<file path="src/rtl/serial_pkg.sv">
// Shared constants for the serial-to-parallel receive front end:
// FSM state encoding and default alignment parameters.
package serial_pkg;

  // FSM state encoding
  localparam logic [1:0] SEARCH = 2'd0;
  localparam logic [1:0] ALIGN  = 2'd1;
  localparam logic [1:0] ACTIVE = 2'd2;

  // Alignment / idle symbol and number of aligned COMs needed for lock
  localparam logic [7:0] COM_DEF     = 8'hBC;
  localparam logic [3:0] BC_LOCK_DEF = 4'd4;

endpackage

</file>
<file path="src/rtl/serial_paralelo.sv">
// Serial-to-parallel front end. Shifts in a 1-bit MSB-first stream on dclk,
// hunts for the COM symbol with a sliding window, confirms byte alignment
// with BC_LOCK consecutive boundary-aligned COMs, then emits one byte every
// 8 dclk cycles.
//
// Output semantics: valid_out is a pure qualifier with no back-pressure.
// data_out and valid_out change only on byte-boundary edges and are held for
// 8 cycles; valid_out = 1 means data_out carries a payload byte, valid_out = 0
// means idle (COM) or not yet locked. The consumer samples once per byte.
module serial_paralelo
  import serial_pkg::*;
#(
  parameter logic [7:0] COM     = COM_DEF,
  parameter logic [3:0] BC_LOCK = BC_LOCK_DEF  // legal range 1..15
) (
  input  logic       dclk,
  input  logic       reset_L,
  input  logic       data_serial,
  output logic [7:0] data_out,
  output logic       valid_out,
  output logic       active
);

  logic [1:0] state_q,   state_d;
  logic [7:0] sr_q,      sr_d;
  logic [2:0] bit_cnt_q, bit_cnt_d;
  logic [3:0] bc_cnt_q,  bc_cnt_d;
  logic [7:0] data_q,    data_d;
  logic       valid_q,   valid_d;

  logic [7:0] next_byte;
  logic       is_com;
  logic       boundary;
  logic [3:0] bc_inc;

  // The byte completed by the bit arriving this cycle
  assign next_byte = {sr_q[6:0], data_serial};
  assign is_com    = (next_byte == COM);
  assign boundary  = (bit_cnt_q == 3'd7);
  assign bc_inc    = (bc_cnt_q == 4'hF) ? bc_cnt_q : bc_cnt_q + 4'd1;

  // Next-state logic: shift register, counters, alignment FSM, output byte
  always_comb begin
    sr_d      = next_byte;
    state_d   = state_q;
    bit_cnt_d = bit_cnt_q;
    bc_cnt_d  = bc_cnt_q;
    data_d    = data_q;
    valid_d   = valid_q;

    case (state_q)
      SEARCH: begin
        // Sliding window: any bit position may start a byte
        if (is_com) begin
          bit_cnt_d = 3'd0;
          bc_cnt_d  = 4'd1;
          state_d   = (BC_LOCK == 4'd1) ? ACTIVE : ALIGN;
        end
      end
      ALIGN: begin
        bit_cnt_d = bit_cnt_q + 3'd1;
        if (boundary) begin
          if (is_com) begin
            bc_cnt_d = bc_inc;
            if (bc_inc == BC_LOCK) state_d = ACTIVE;
          end else begin
            // Alignment broken; resume the sliding search next cycle
            bc_cnt_d = 4'd0;
            state_d  = SEARCH;
          end
        end
      end
      ACTIVE: begin
        // Sticky until reset; COM bytes pass through as idle
        bit_cnt_d = bit_cnt_q + 3'd1;
        if (boundary) begin
          data_d  = next_byte;
          valid_d = !is_com;
        end
      end
      default: begin
        state_d   = SEARCH;
        bit_cnt_d = 3'd0;
        bc_cnt_d  = 4'd0;
      end
    endcase
  end

  // State registers with synchronous active-low reset
  always_ff @(posedge dclk) begin
    if (!reset_L) begin
      state_q   <= SEARCH;
      sr_q      <= 8'h00;
      bit_cnt_q <= 3'd0;
      bc_cnt_q  <= 4'd0;
      data_q    <= 8'h00;
      valid_q   <= 1'b0;
    end else begin
      state_q   <= state_d;
      sr_q      <= sr_d;
      bit_cnt_q <= bit_cnt_d;
      bc_cnt_q  <= bc_cnt_d;
      data_q    <= data_d;
      valid_q   <= valid_d;
    end
  end

  assign data_out  = data_q;
  assign valid_out = valid_q;
  assign active    = (state_q == ACTIVE);

endmodule

</file>
<file path="config.mk">
export PLATFORM = ihp-sg13g2
export DESIGN_NAME = serial_paralelo
export DESIGN_NICKNAME = d
export VERILOG_FILES = /design/src/rtl/serial_pkg.sv /design/src/rtl/serial_paralelo.sv
export SDC_FILE = /design/constraint.sdc
export NUM_CORES = 1
export LEC_CHECK = 0
export ABC_AREA = 1
export BUFFER_PORTS_ARGS = -buffer_cell sg13g2_buf_4
export CAP_MARGIN = 40
export CORE_AREA = 22 22 95 98
export CTS_CLUSTER_SIZE = 7
export DETAILED_ROUTE_END_ITERATION = 10
export DIE_AREA = 0 0 117 120
export SYNTH_ARGS = -nofsm -noshare
export SYNTH_HDL_FRONTEND = slang
export SYNTH_SLANG_ARGS = --single-unit
</file>
<file path="constraint.sdc">
create_clock -name dclk -period 1.54 [get_ports dclk]
set_input_delay 0.231 -clock dclk [delete_from_list [all_inputs] [get_ports dclk]]
set_output_delay 0.231 -clock dclk [all_outputs]
set_load 0.03 [all_outputs]
</file>
## Word-level counts from Yosys, hierarchy flattened

Cells that the tools add are included.

- Register bits: 25
- Latch bits: 0
- Bits in writable memories: 0
- Memory bits (read-only): 0
- Input bits: 3
- Logic and storage cells: 36
- Memories kept: 0

- Add/subtract/negate cells: 2
- Multipliers: 0
- Divide/modulo/power cells: 0
- $lt $le $gt $ge: 0
- Equality and inequality tests: 9
- Shifts and indexed selects: 0
- Multiplexer cells: 12
- Bitwise logic cells: 1
- Reductions and logical operators: 6

Operator list:

| operator | count |
|---|---|
| two-way mux 4 bit | 4 |
| one-hot mux 4 bit (3 select lines) | 1 |
| equality test 8 bit (second input constant) | 1 |
| two-way mux 2 bit | 4 |
| one-hot mux 2 bit (3 select lines) | 1 |
| one-hot mux 3 bit (2 select lines) | 1 |
| adder 4 x 1 -> 4 bit (second input constant) | 1 |
| equality test 4 x 3 -> 1 bit (second input constant) | 1 |
| equality test 4 bit (second input constant) | 1 |
| inequality test 2 bit (second input constant) | 2 |
| AND reduction 4 bit | 1 |
| adder 3 x 1 -> 3 bit (second input constant) | 1 |
| equality test 3 bit (second input constant) | 1 |
| two-way mux 3 bit | 1 |
| inequality test 3 bit (second input constant) | 1 |
| AND reduction 3 bit | 1 |
| equality test 2 x 1 -> 1 bit (second input constant) | 1 |
| equality test 2 bit (second input constant) | 1 |
| logical NOT 2 bit | 1 |
| AND reduction 2 bit | 1 |
| OR reduction 2 bit | 1 |
| logical NOT 1 bit | 1 |
| NOT 1 bit | 1 |

## Longest topological paths before layout

Gate-level depths: netlist of run 1.

- Word-level depth: 7
- Mapped depth: 9
- Gate-level depth less buffers: 9

## Worst setup path after synthesis of run 1

No wires, ideal clock.

- Path type: register -> register
- Start point: reg state_q[1]
- End point: reg data_q[7], in the netlist data_out[7]
- Data arrival time: 0.821 ns
- Slack: 0.597 ns
- Stages on the path, launching flop included: 7
- Period minus slack after synthesis: 0.943 ns
- Path through: dfrbpq_1 > inv_1 > nor2_2 > nand2_2 > buf_8 > o21ai_1 > a21oi_1

- Word-level cells in the longest chain between the ends: 2

RTL lines:

| element | line | RTL |
|---|---|---|
| start: declaration | serial_paralelo.sv:24 | `logic [1:0] state_q, state_d;` |
| start signal: assignment | serial_paralelo.sv:99 | `state_q <= state_d;` |
| equality test 2 bit | - |  |
| net active | serial_paralelo.sv:21 | `output logic active` |
| AND reduction 2 bit (no source line) | - |  |
| end signal: assignment | serial_paralelo.sv:103 | `data_q <= data_d;` |
| end: declaration | serial_paralelo.sv:28 | `logic [7:0] data_q, data_d;` |

The timed path passes the listed nets, and every way through them passes these cells.
A chain may end at the register's enable or synchronous reset.

## Worst setup path after layout of run 1

- Start point: reg bit_cnt_q[0]
- End point: reg valid_q, in the netlist valid_out

- Word-level cells in the longest chain between the ends: 2

RTL lines:

| element | line | RTL |
|---|---|---|
| start: declaration | serial_paralelo.sv:26 | `logic [2:0] bit_cnt_q, bit_cnt_d;` |
| start signal: assignment | serial_paralelo.sv:101 | `bit_cnt_q <= bit_cnt_d;` |
| equality test 3 bit | serial_paralelo.sv:39 | `assign boundary = (bit_cnt_q == 3'd7);` |
| AND reduction 2 bit (no source line) | - |  |
| end signal: assignment | serial_paralelo.sv:104 | `valid_q <= valid_d;` |
| end: declaration | serial_paralelo.sv:29 | `logic valid_q, valid_d;` |

Every way passes these cells.

==> results of run 1 <==
[worst max-delay path by stage]
stage	to	cells past startpoint	startpoint
floorplan	data_out[7]	6	state_q[1]
CTS	active	3	state_q[1]
detailed placement	bc_cnt_q[2]	8	data_serial
global route	state_q[1]	6	state_q[0]
global placement	state_q[1]	10	data_serial
finish	valid_out	6	bit_cnt_q[0]
[registers in the layout, summed over array words and instances, names as in the netlist]
name and count:
valid_out 1, bc_cnt_q 4, bit_cnt_q 3, sr_q 7, data_out 8, state_q 2
[worst reg2reg max path: cells and delay by family, from the launching register on]
family | cells | stage delay [ps]
buffers and inverters | 2 | 230
and+or+nand+nor | 2 | 260
AOI/OAI and AO/OA | 2 | 160
DFF | 1 | 230
[cells in the mapped netlist, drive strengths merged]
cell type and count:
nor3 3, dfrbpq 25, nand2b 5, inv 29, buf 3, nor2 21, xnor2 1, o21ai 11
nand2 32, tiehi 1, a21oi 17, a22oi 1, nor2b 4, nand3 3, xor2 1
[layout by cell type, fill, tap and decap left out, types with 5 or more instances in the layout]
cell type	n
inv_1	29
tiehi	25
o21ai_1	11
nand2_2	7
a21oi_1	17
dfrbpq_1	25
buf_4	17
nor2_1	17
nand2_1	25
nand2b_1	5
[metrics by stage]
stage | utilization (%) | setup slack (ps)
2_1_floorplan | - | 597
3_3_place_gp | 50.5 | 534
3_5_place_dp | 50.5 | 526
4_1_cts | 52.2 | 540
5_1_grt | 52.2 | 437
6_report | 52.2 | 550
[final cells by class]
cell class / count / area [um2]
repair buffers: 16 / 205
multi-input cells: 99 / 855
fillers: 305 / 2490
clock buffers: 5 / 72.6
flip-flops and latches: 25 / 1220
inverters: 29 / 163
tie cells: 25 / 181
clock inverters: 3 / 16.3
[power breakdown]
group          total (mW)  internal (mW)  switching (mW)
Combinational      0.0259        0.00664          0.0192
Clock               0.267          0.126           0.141
Sequential          0.882          0.879         0.00268
[kinds of logic after synthesis]
| kind of cell | Yosys count | share of synthesized area, % |
|---|---|---|
| DFF | 25 | 53.5 |
| xor gates and xnor gates | 2 | 1.27 |
| and+or+nand+nor | 68 | 24.5 |
| other | 1 | 0.317 |
| AOI/OAI and AO/OA | 29 | 11.6 |
| buffers and inverters | 32 | 8.87 |
[layer usage]
| metal | vias up | track usage, % | wire length (um) |
|---|---|---|---|
| Metal1 | 564 | - | - |
| Metal4 | 0 | 0 | 76 |
| Metal2 | 422 | 8.97 | 1730 |
| Metal5 | - | 0 | 0 |
| Metal3 | 11 | 6.29 | 1590 |
==> results.py, run 1 <==
metrics = {
    "logic_synthesis": {
        "synthesis.area_mm2": 0.00229,
        "ys_seq_area_share_pct": 53.5,
        "yosysWarnings": 1,
        "syn_inst": 157,
        "syn_avg_cell_area_um2": 14.6,
        "ys_ff_latch": 25,
        "yosysTopAreaCell": "dfrbpq_1",
        "synth_cell_types": 20,
        "synth_top_area_share_pct": 53.5,
        "synthTopCellsByArea": "dfrbpq_1 53%, nand2_1 7.9%, a21oi_1 6.7%",
    },
    "final_layout": {
        "drive_above_1_share_pct": 15.8,
        "nNetsFinal": 204,
        "n_antenna_cell": 0,
        "fin_cells": 202,
        "fin_area_mm2": 0.00272,
        "area_growth_pct": 18.7,
    },
    "floorplanning": {
        "initial_utilization_pct": 44.0,
        "die_y_um": 120,
        "core-area_mm2": 0.00521,
        "ios": 13,
        "dieArea_mm2": 0.0140,
        "dieWidth_um": 117,
        "rows": 19,
        "nWellTaps": 0,
    },
    "setup_path": {
        "worst_path_max_delay_cell": "dfrbpq_1",
        "worstPathCellList": "nand3_1 > inv_1 > nand2_2 > buf_1 > o21ai_1 > a21oi_1",
        "r2r_start": "bit_cnt_q[0]",
        "end_kind": "flop",
        "cp.arrival_ps": 1070,
        "start_kind": "flop",
        "crit_family": "simple AND/OR/NAND/NOR gates",
        "critPathMaxStageDelay_ps": 230,
        "r2r_slack_ps": 550,
        "cp.required_ps": 1620,
        "crit_type": "reg2reg",
        "ff2ff_path_depth": 6,
        "crit_buf_inv": 2,
        "r2r_end": "valid_out",
        "worst-path-max-fanout": 7,
    },
    "timing": {
        "fin_crit_sh_pct": 64.3,
        "hold_ws_ps": 195,
        "slew_viol_final": 0,
        "rsz0062_at_grt": "no",
        "setup_viol": 0,
        "fin_crit_ps": 990,
        "skew_ps": 3.22,
        "max_freq_mhz": 1010,
        "hold_viol_final": 0,
        "drv_fanout": 0,
        "slew_headroom_pct": 92.7,
        "tns_ps": 0,
        "worst_pin_slew_ps": 184,
    },
    "route": {
        "drc": 0,
        "dr.pass1.iters": 4,
        "num_vias": 997,
        "postRouteAntennaNets": 0,
        "avgViaCountPerCell": 4.94,
        "wirelength_mm": 3.39,
        "drt_iter0_markers": 68,
        "post_drt_wl_per_cell_um": 16.8,
    },
    "clocking": {
        "holdBufCountCts": 0,
        "post_cts_resized": 0,
        "cts_tree": "built",
        "clk_pin_slew_worst_paths_ps": 50,
        "root_buffer": "buf_4",
        "cts_setup_buffers": 0,
        "clock-sinks": 25,
        "numCtsBuffers": 5,
        "clk_latency_ps": 190,
        "cts_buffer_depth": 2,
        "htreeDepth": 2,
    },
    "global_route": {
        "grt-ovfl-total": 0,
        "grt_max_degree": 9,
        "grt_first_pass_wirelength_mm": 5.67,
        "track_usage_pct": 3.73,
        "grt_pass1_vias": 1014,
        "antenna_found_initial": 0,
    },
    "placed_design": {
        "port_buffers": 12,
        "place_area_mm2": 0.00263,
        "finalWeightedCongestion": 0.492,
        "place.detailed.hpwl_mm": 2.64,
        "place_inst": 194,
    },
    "hold_path": {
        "hold_depth": 3,
        "hold_path.startpoint": "data_serial",
        "holdPathEnd": "sr_q[0]",
        "holdCritPathClass": "in2reg",
    },
    "status": {
        "outcome": "finished, final reports clean",
    },
    "pwr": {
        "irDropWorstVdd_uv": 4810,
        "p_per_area_mw_per_mm2": 432,
        "total_power_mw": 1.17,
        "cellLeakagePower_nw": 166,
    },
    "job": {
        "max-cap-violations": 0,
    },
}
No activity file was read; power rests on OpenSTA's default activity.
==> run 2, diff against run 1 <==
--- a/config.mk
+++ b/config.mk
@@ -12,6 +12,7 @@
 export CTS_CLUSTER_SIZE = 7
 export DETAILED_ROUTE_END_ITERATION = 10
 export DIE_AREA = 0 0 117 120
+export PLACE_DENSITY = 0.66
 export SYNTH_ARGS = -nofsm -noshare
 export SYNTH_HDL_FRONTEND = slang
 export SYNTH_SLANG_ARGS = --single-unit
==> constraint.sdc (replaced) <==
create_clock -name dclk -period 0.83 [get_ports dclk]
set_input_delay 0.1245 -clock dclk [delete_from_list [all_inputs] [get_ports dclk]]
set_output_delay 0.1245 -clock dclk [all_outputs]
set_load 0.03 [all_outputs]
==> run 2 against run 1 <==
The run now ends with setup timing unresolved. Largest power group unchanged. Combinational power rose by 120%. Non-clock buffer count rose by 41. Global-route usage rose by 0.48 points. Utilization rose by 8.7 points. Critical endpoint is now bc_cnt_q[2]. Highest routed layer unchanged. Worst setup slack got worse by 650 ps. Wire length rose by 18%. Final area rose by 17%. Die area did not move. First-iteration DRC count fell by 4.4%. Sequential share of layout area fell by 6.1 points. Hold slack got worse by 84 ps.
==> results.py, run 2 (synthesized netlist as in run 1, its figures left out) <==
metrics = {
    "global_route": {
        "antenna_found_initial": 0,
        "grt-ovfl-total": 0,
        "grt_first_pass_wirelength_mm": 6.47,
        "grt_pass1_vias": 1159,
        "track_usage_pct": 4.20,
        "grt_max_degree": 9,
    },
    "floorplanning": {
        "core-area_mm2": 0.00521,
        "dieWidth_um": 117,
        "nWellTaps": 0,
        "initial_utilization_pct": 44.0,
        "die_y_um": 120,
        "ios": 13,
        "rows": 19,
        "dieArea_mm2": 0.0140,
    },
    "setup_path": {
        "ff2ff_path_depth": 7,
        "cp.arrival_ps": 1010,
        "endpoint": "bc_cnt_q[2]",
        "cp.required_ps": 910,
        "crit_type": "reg2reg",
        "r2r_slack_ps": -100,
        "startpoint": "state_q[1]",
        "worst-path-max-fanout": 5,
        "r2r_start": "state_q[1]",
        "start_kind": "flop",
        "end_kind": "flop",
        "r2r_end": "bc_cnt_q[2]",
    },
    "route": {
        "dr.pass1.iters": 4,
        "avgViaCountPerCell": 4.70,
        "drt_iter0_markers": 65,
        "postRouteAntennaNets": 0,
        "post_drt_wl_per_cell_um": 16.4,
        "num_vias": 1143,
        "wl_metal3_mm": 1.65,
        "drc": 0,
        "drt-metal2-wl_mm": 2.25,
        "wirelength_mm": 3.99,
        "wl_metal4_um": 83,
    },
    "placed_design": {
        "place_inst": 220,
        "place_area_mm2": 0.00283,
        "finalWeightedCongestion": 0.496,
        "port_buffers": 12,
        "place.detailed.hpwl_mm": 2.95,
    },
    "final_layout": {
        "largest_reg_flops": 8,
        "fin_cells": 243,
        "final_common_cell": "buf_1",
        "drive_above_1_share_pct": 28.8,
        "n_antenna_cell": 0,
        "fin_area_mm2": 0.00317,
        "area_growth_pct": 38.5,
        "layout_common_cells": "32 x buf_1, 26 x inv_1, 25 x tiehi, 21 x nand2_1",
        "nNetsFinal": 245,
    },
    "status": {
        "outcome": "finished with violations",
        "violations": "setup timing",
    },
    "clocking": {
        "numCtsBuffers": 5,
        "root_buffer": "buf_4",
        "clock-sinks": 25,
        "cts_tree": "built",
        "clk_latency_ps": 200,
        "clk_pin_slew_worst_paths_ps": 50,
        "cts_buffer_depth": 2,
        "htreeDepth": 2,
        "holdBufCountCts": 0,
    },
    "pwr": {
        "total_power_mw": 2.20,
        "irDropWorstVdd_uv": 2930,
        "p_per_area_mw_per_mm2": 692,
        "cellLeakagePower_nw": 139,
    },
    "hold_path": {
        "hold_path.startpoint": "reset_L",
        "holdCritPathClass": "in2reg",
    },
    "timing": {
        "hold_viol_final": 0,
        "fin_crit_sh_pct": 113,
        "fin_crit_ps": 934,
        "worst_pin_slew_ps": 145,
        "drv_fanout": 0,
        "slew_viol_final": 0,
        "hold_ws_ps": 112,
        "setup_slack_ps": -104,
        "max_freq_mhz": 1070,
        "rsz0062_at_grt": "yes",
        "slew_headroom_pct": 94.2,
        "setup_viol": 13,
        "skew_ps": 5.18,
    },
    "job": {
        "max-cap-violations": 0,
    },
}
[run 2: cell types whose count changed in the layout (fill, tap and decap cells not counted), moves of 3 or more]
cell / before / now
buf_1: 3 / 32
nand2_2: 7 / 11
nor2_2: 4 / 11
a21oi_2: 0 / 5
inv_1: 29 / 26
nand2_1: 25 / 21
dfrbpq_2: 0 / 6
dfrbpq_1: 25 / 19
a21oi_1: 17 / 12
nor2_1: 17 / 10
buf_2: 1 / 9
[run 2: worst max-delay path, cell delays in order (launching register included)]
cell      delay, ps
dfrbpq_2        210
buf_2            90
nor2_2           80
nand3_1         120
buf_4           110
nor2_2           50
nand2_1          80
a21oi_2          80
[run 2: where the power goes]
| group | internal (mW) | switching [mW] |
|---|---|---|
| Sequential | 1.63 | 0.00250 |
| Combinational | 0.0166 | 0.0408 |
| Clock | 0.234 | 0.269 |
| Total | 1.88 | 0.313 |
[run 2: layout make-up]
| type | count | area [um2] |
|---|---|---|
| flip-flops and latches | 25 | 1240 |
| fillers | 301 | 2030 |
| clock buffers | 5 | 72.6 |
| repair buffers | 57 | 564 |
| tie cells | 25 | 181 |
| multi-input cells | 99 | 929 |
| clock inverters | 3 | 16.3 |
| inverters | 29 | 172 |
[run 2: worst min path at each step]
| stage | slack [ps] | depth (start not counted) | end |
|---|---|---|---|
| 2_1_floorplan | 200 | 2 | sr_q[0] |
| 3_5_place_dp | 280 | 2 | data_out[6] |
| 5_1_grt | 90 | 3 | bc_cnt_q[0] |
| 4_1_cts | 100 | 3 | bc_cnt_q[0] |
| 3_3_place_gp | 280 | 2 | data_out[4] |
| 6_report | 110 | 3 | bc_cnt_q[0] |
[run 2: layer usage]
| metal | share of wire (%) | up-vias | GRT usage, % |
|---|---|---|---|
| Metal2 | 56 | 483 | 11.1 |
| Metal4 | 2.1 | 0 | 0 |
| Metal5 | 0 | - | 0 |
| Metal1 | - | 650 | - |
| Metal3 | 41 | 10 | 6.36 |
[run 2: what timing repair did]
| item | in CTS | in global routing |
|---|---|---|
| setup buffers | 10 | 8 |
| setup endpoints to repair | 18 | 19 |
| pin swaps | 5 | 9 |
| endpoints found under the hold margin | 0 | 0 |
| gates resized for setup | 14 | 22 |
[run 2: per-stage QoR]
stage / setup WS (ps) / setup TNS (ps) / util [%]
after floorplan: -84.1 / -343 / -
after global placement: -65.7 / -327 / 54.4
after detailed placement: -92.6 / -624 / 54.4
after CTS: -39.0 / -288 / 58.8
after global routing: -156 / -1580 / 60.9
final: -104 / -581 / 60.9
==> run 3, diff against run 2 <==
--- a/config.mk
+++ b/config.mk
@@ -13,6 +13,7 @@
 export DETAILED_ROUTE_END_ITERATION = 10
 export DIE_AREA = 0 0 117 120
 export PLACE_DENSITY = 0.66
+export RECOVER_POWER = 50
 export SYNTH_ARGS = -nofsm -noshare
 export SYNTH_HDL_FRONTEND = slang
 export SYNTH_SLANG_ARGS = --single-unit
==> run 3 against run 2 <==
The run still ends with setup timing unresolved. Via count up 1.2%. First-iteration DRC count up 4.6%. Utilization about the same. Final area about the same. Die area unchanged. Critical path depth unchanged. Count of clock-buffer cells in the layout unchanged. Global-route usage unchanged. Largest cell class unchanged.
==> results.py, run 3 (synthesized netlist as in run 1, its figures left out) <==
metrics = {
    "setup_path": {
        "r2r_slack_ps": -100,
        "worst_path_max_delay_cell": "dfrbpq_2",
        "start_kind": "flop",
        "ff2ff_path_depth": 7,
        "critPathMaxStageDelay_ps": 210,
        "cpMostUsedCell": "nor2_2",
        "worstPathCellList": "buf_2 > nor2_2 > nand3_1 > buf_4 > nor2_2 > nand2_1 > a21oi_2",
        "worst-path-max-fanout": 5,
        "cp.arrival_ps": 1010,
        "crit_type": "reg2reg",
        "r2r_start": "state_q[1]",
        "cp.required_ps": 910,
        "r2r_end": "bc_cnt_q[2]",
        "end_kind": "flop",
    },
    "timing": {
        "max_freq_mhz": 1070,
        "setup_viol": 13,
        "slew_viol_final": 0,
        "worst_pin_slew_ps": 155,
        "setup_slack_ps": -104,
        "slew_headroom_pct": 93.8,
        "fin_crit_ps": 934,
        "skew_ps": 5.05,
        "drv_fanout": 0,
        "hold_viol_final": 0,
        "fin_crit_sh_pct": 112,
        "hold_ws_ps": 112,
        "rsz0062_at_grt": "yes",
    },
    "clocking": {
        "holdBufCountCts": 0,
        "numCtsBuffers": 5,
        "clock-sinks": 25,
        "clk_latency_ps": 200,
        "root_buffer": "buf_4",
        "clk_pin_slew_worst_paths_ps": 50,
        "htreeDepth": 2,
        "cts_tree": "built",
        "cts_buffer_depth": 2,
    },
    "global_route": {
        "use_metal4_pct": 0,
        "grt_max_degree": 9,
        "antenna_found_initial": 0,
        "grt_first_pass_wirelength_mm": 6.47,
        "grt-busiest-layer": "Metal2",
        "grt-ovfl-total": 0,
        "track_usage_pct": 4.20,
        "grt_use_metal3_pct": 6.36,
        "grt_pass1_vias": 1159,
        "gr-usage-metal2_pct": 11.1,
    },
    "final_layout": {
        "drive_above_1_share_pct": 28.4,
        "area_growth_pct": 38.4,
        "multi_input_area_um2": 929,
        "final_common_cell": "buf_1",
        "n_fill_cell": 300,
        "layout_common_cells": "33 x buf_1, 26 x inv_1, 25 x tiehi, 21 x nand2_1",
        "n_antenna_cell": 0,
        "seqCellArea_mm2": 0.00124,
        "largest_reg_flops": 8,
        "nNetsFinal": 245,
    },
    "route": {
        "avgViaCountPerCell": 4.76,
        "num_vias": 1157,
        "drc": 0,
        "wl_metal3_mm": 1.66,
        "postRouteAntennaNets": 0,
        "dr.pass1.iters": 4,
        "wl_metal4_um": 41,
        "wirelength_mm": 3.99,
        "drt_iter0_markers": 68,
        "drt-metal2-wl_mm": 2.29,
        "post_drt_wl_per_cell_um": 16.4,
    },
    "floorplanning": {
        "core-area_mm2": 0.00521,
        "die_y_um": 120,
        "rows": 19,
        "dieArea_mm2": 0.0140,
        "ios": 13,
        "initial_utilization_pct": 44.0,
        "dieWidth_um": 117,
        "nWellTaps": 0,
    },
    "hold_path": {
        "holdPathEnd": "bc_cnt_q[0]",
        "hold_path.startpoint": "reset_L",
        "hold_depth": 3,
        "holdCritPathClass": "in2reg",
    },
    "pwr": {
        "cellLeakagePower_nw": 140,
        "p_per_area_mw_per_mm2": 693,
        "irDropWorstVdd_uv": 3000,
        "total_power_mw": 2.20,
    },
    "status": {
        "outcome": "finished with violations",
        "violations": "setup timing",
    },
    "placed_design": {
        "port_buffers": 12,
        "place.detailed.hpwl_mm": 2.95,
        "finalWeightedCongestion": 0.496,
    },
    "job": {
        "max-cap-violations": 0,
    },
}
run 3: worst max-delay path: cells and delay by family (launching register included):
kind	cells	cell delay (ps)
DFF	1	210
buffers and inverters	2	200
and+or+nand+nor	4	330
AOI/OAI and AO/OA	1	80
run 3: per-layer routing:
| metal | share of wire (%) | vias up |
|---|---|---|
| Metal2 | 57 | 497 |
| Metal3 | 42 | 10 |
| Metal1 | - | 650 |
| Metal5 | 0 | - |
| Metal4 | 1.0 | 0 |
run 3: cell type report:
cell class	count	share of cell area (%)
sequential	25	39.0
tie	25	5.72
multi-input combinational	99	29.3
inverter	29	5.44
clock buffer	5	2.29
timing repair buffer	57	17.7
clock inverter	3	0.515
run 3: power breakdown:
group          internal (mW)  switching (mW)
combinational         0.0161          0.0411
clock                  0.234           0.269
sequential              1.63         0.00250
run 3: timing repair:
action,CTS,global route
resized for setup,14,22
endpoints found under the setup margin,18,19
pin swaps,5,9
setup buffers,10,8
run 3: how the worst max path moves through the flow:
stage,start,endpoint,slack (ps),cells after the start
finish,state_q[1],bc_cnt_q[2],-100,7
global route,state_q[1],bc_cnt_q[2],-160,7
CTS,sr_q[6],bc_cnt_q[1],-40,8
detailed placement,state_q[0],bc_cnt_q[0],-90,5
global placement,data_serial,bc_cnt_q[0],-70,7
floorplan,state_q[1],data_out[7],-80,6
run 3: metrics by stage:
step	util [%]	setup TNS, ps	setup slack, ps	cells	instance area, um2
6_report	60.9	-583	-104	243	3170
5_1_grt	60.9	-1580	-156	243	3170
4_1_cts	58.8	-288	-39.0	238	3060
3_5_place_dp	54.4	-624	-92.6	220	2830
3_3_place_gp	54.4	-327	-65.7	220	2830
2_1_floorplan	-	-343	-84.1	181	2470
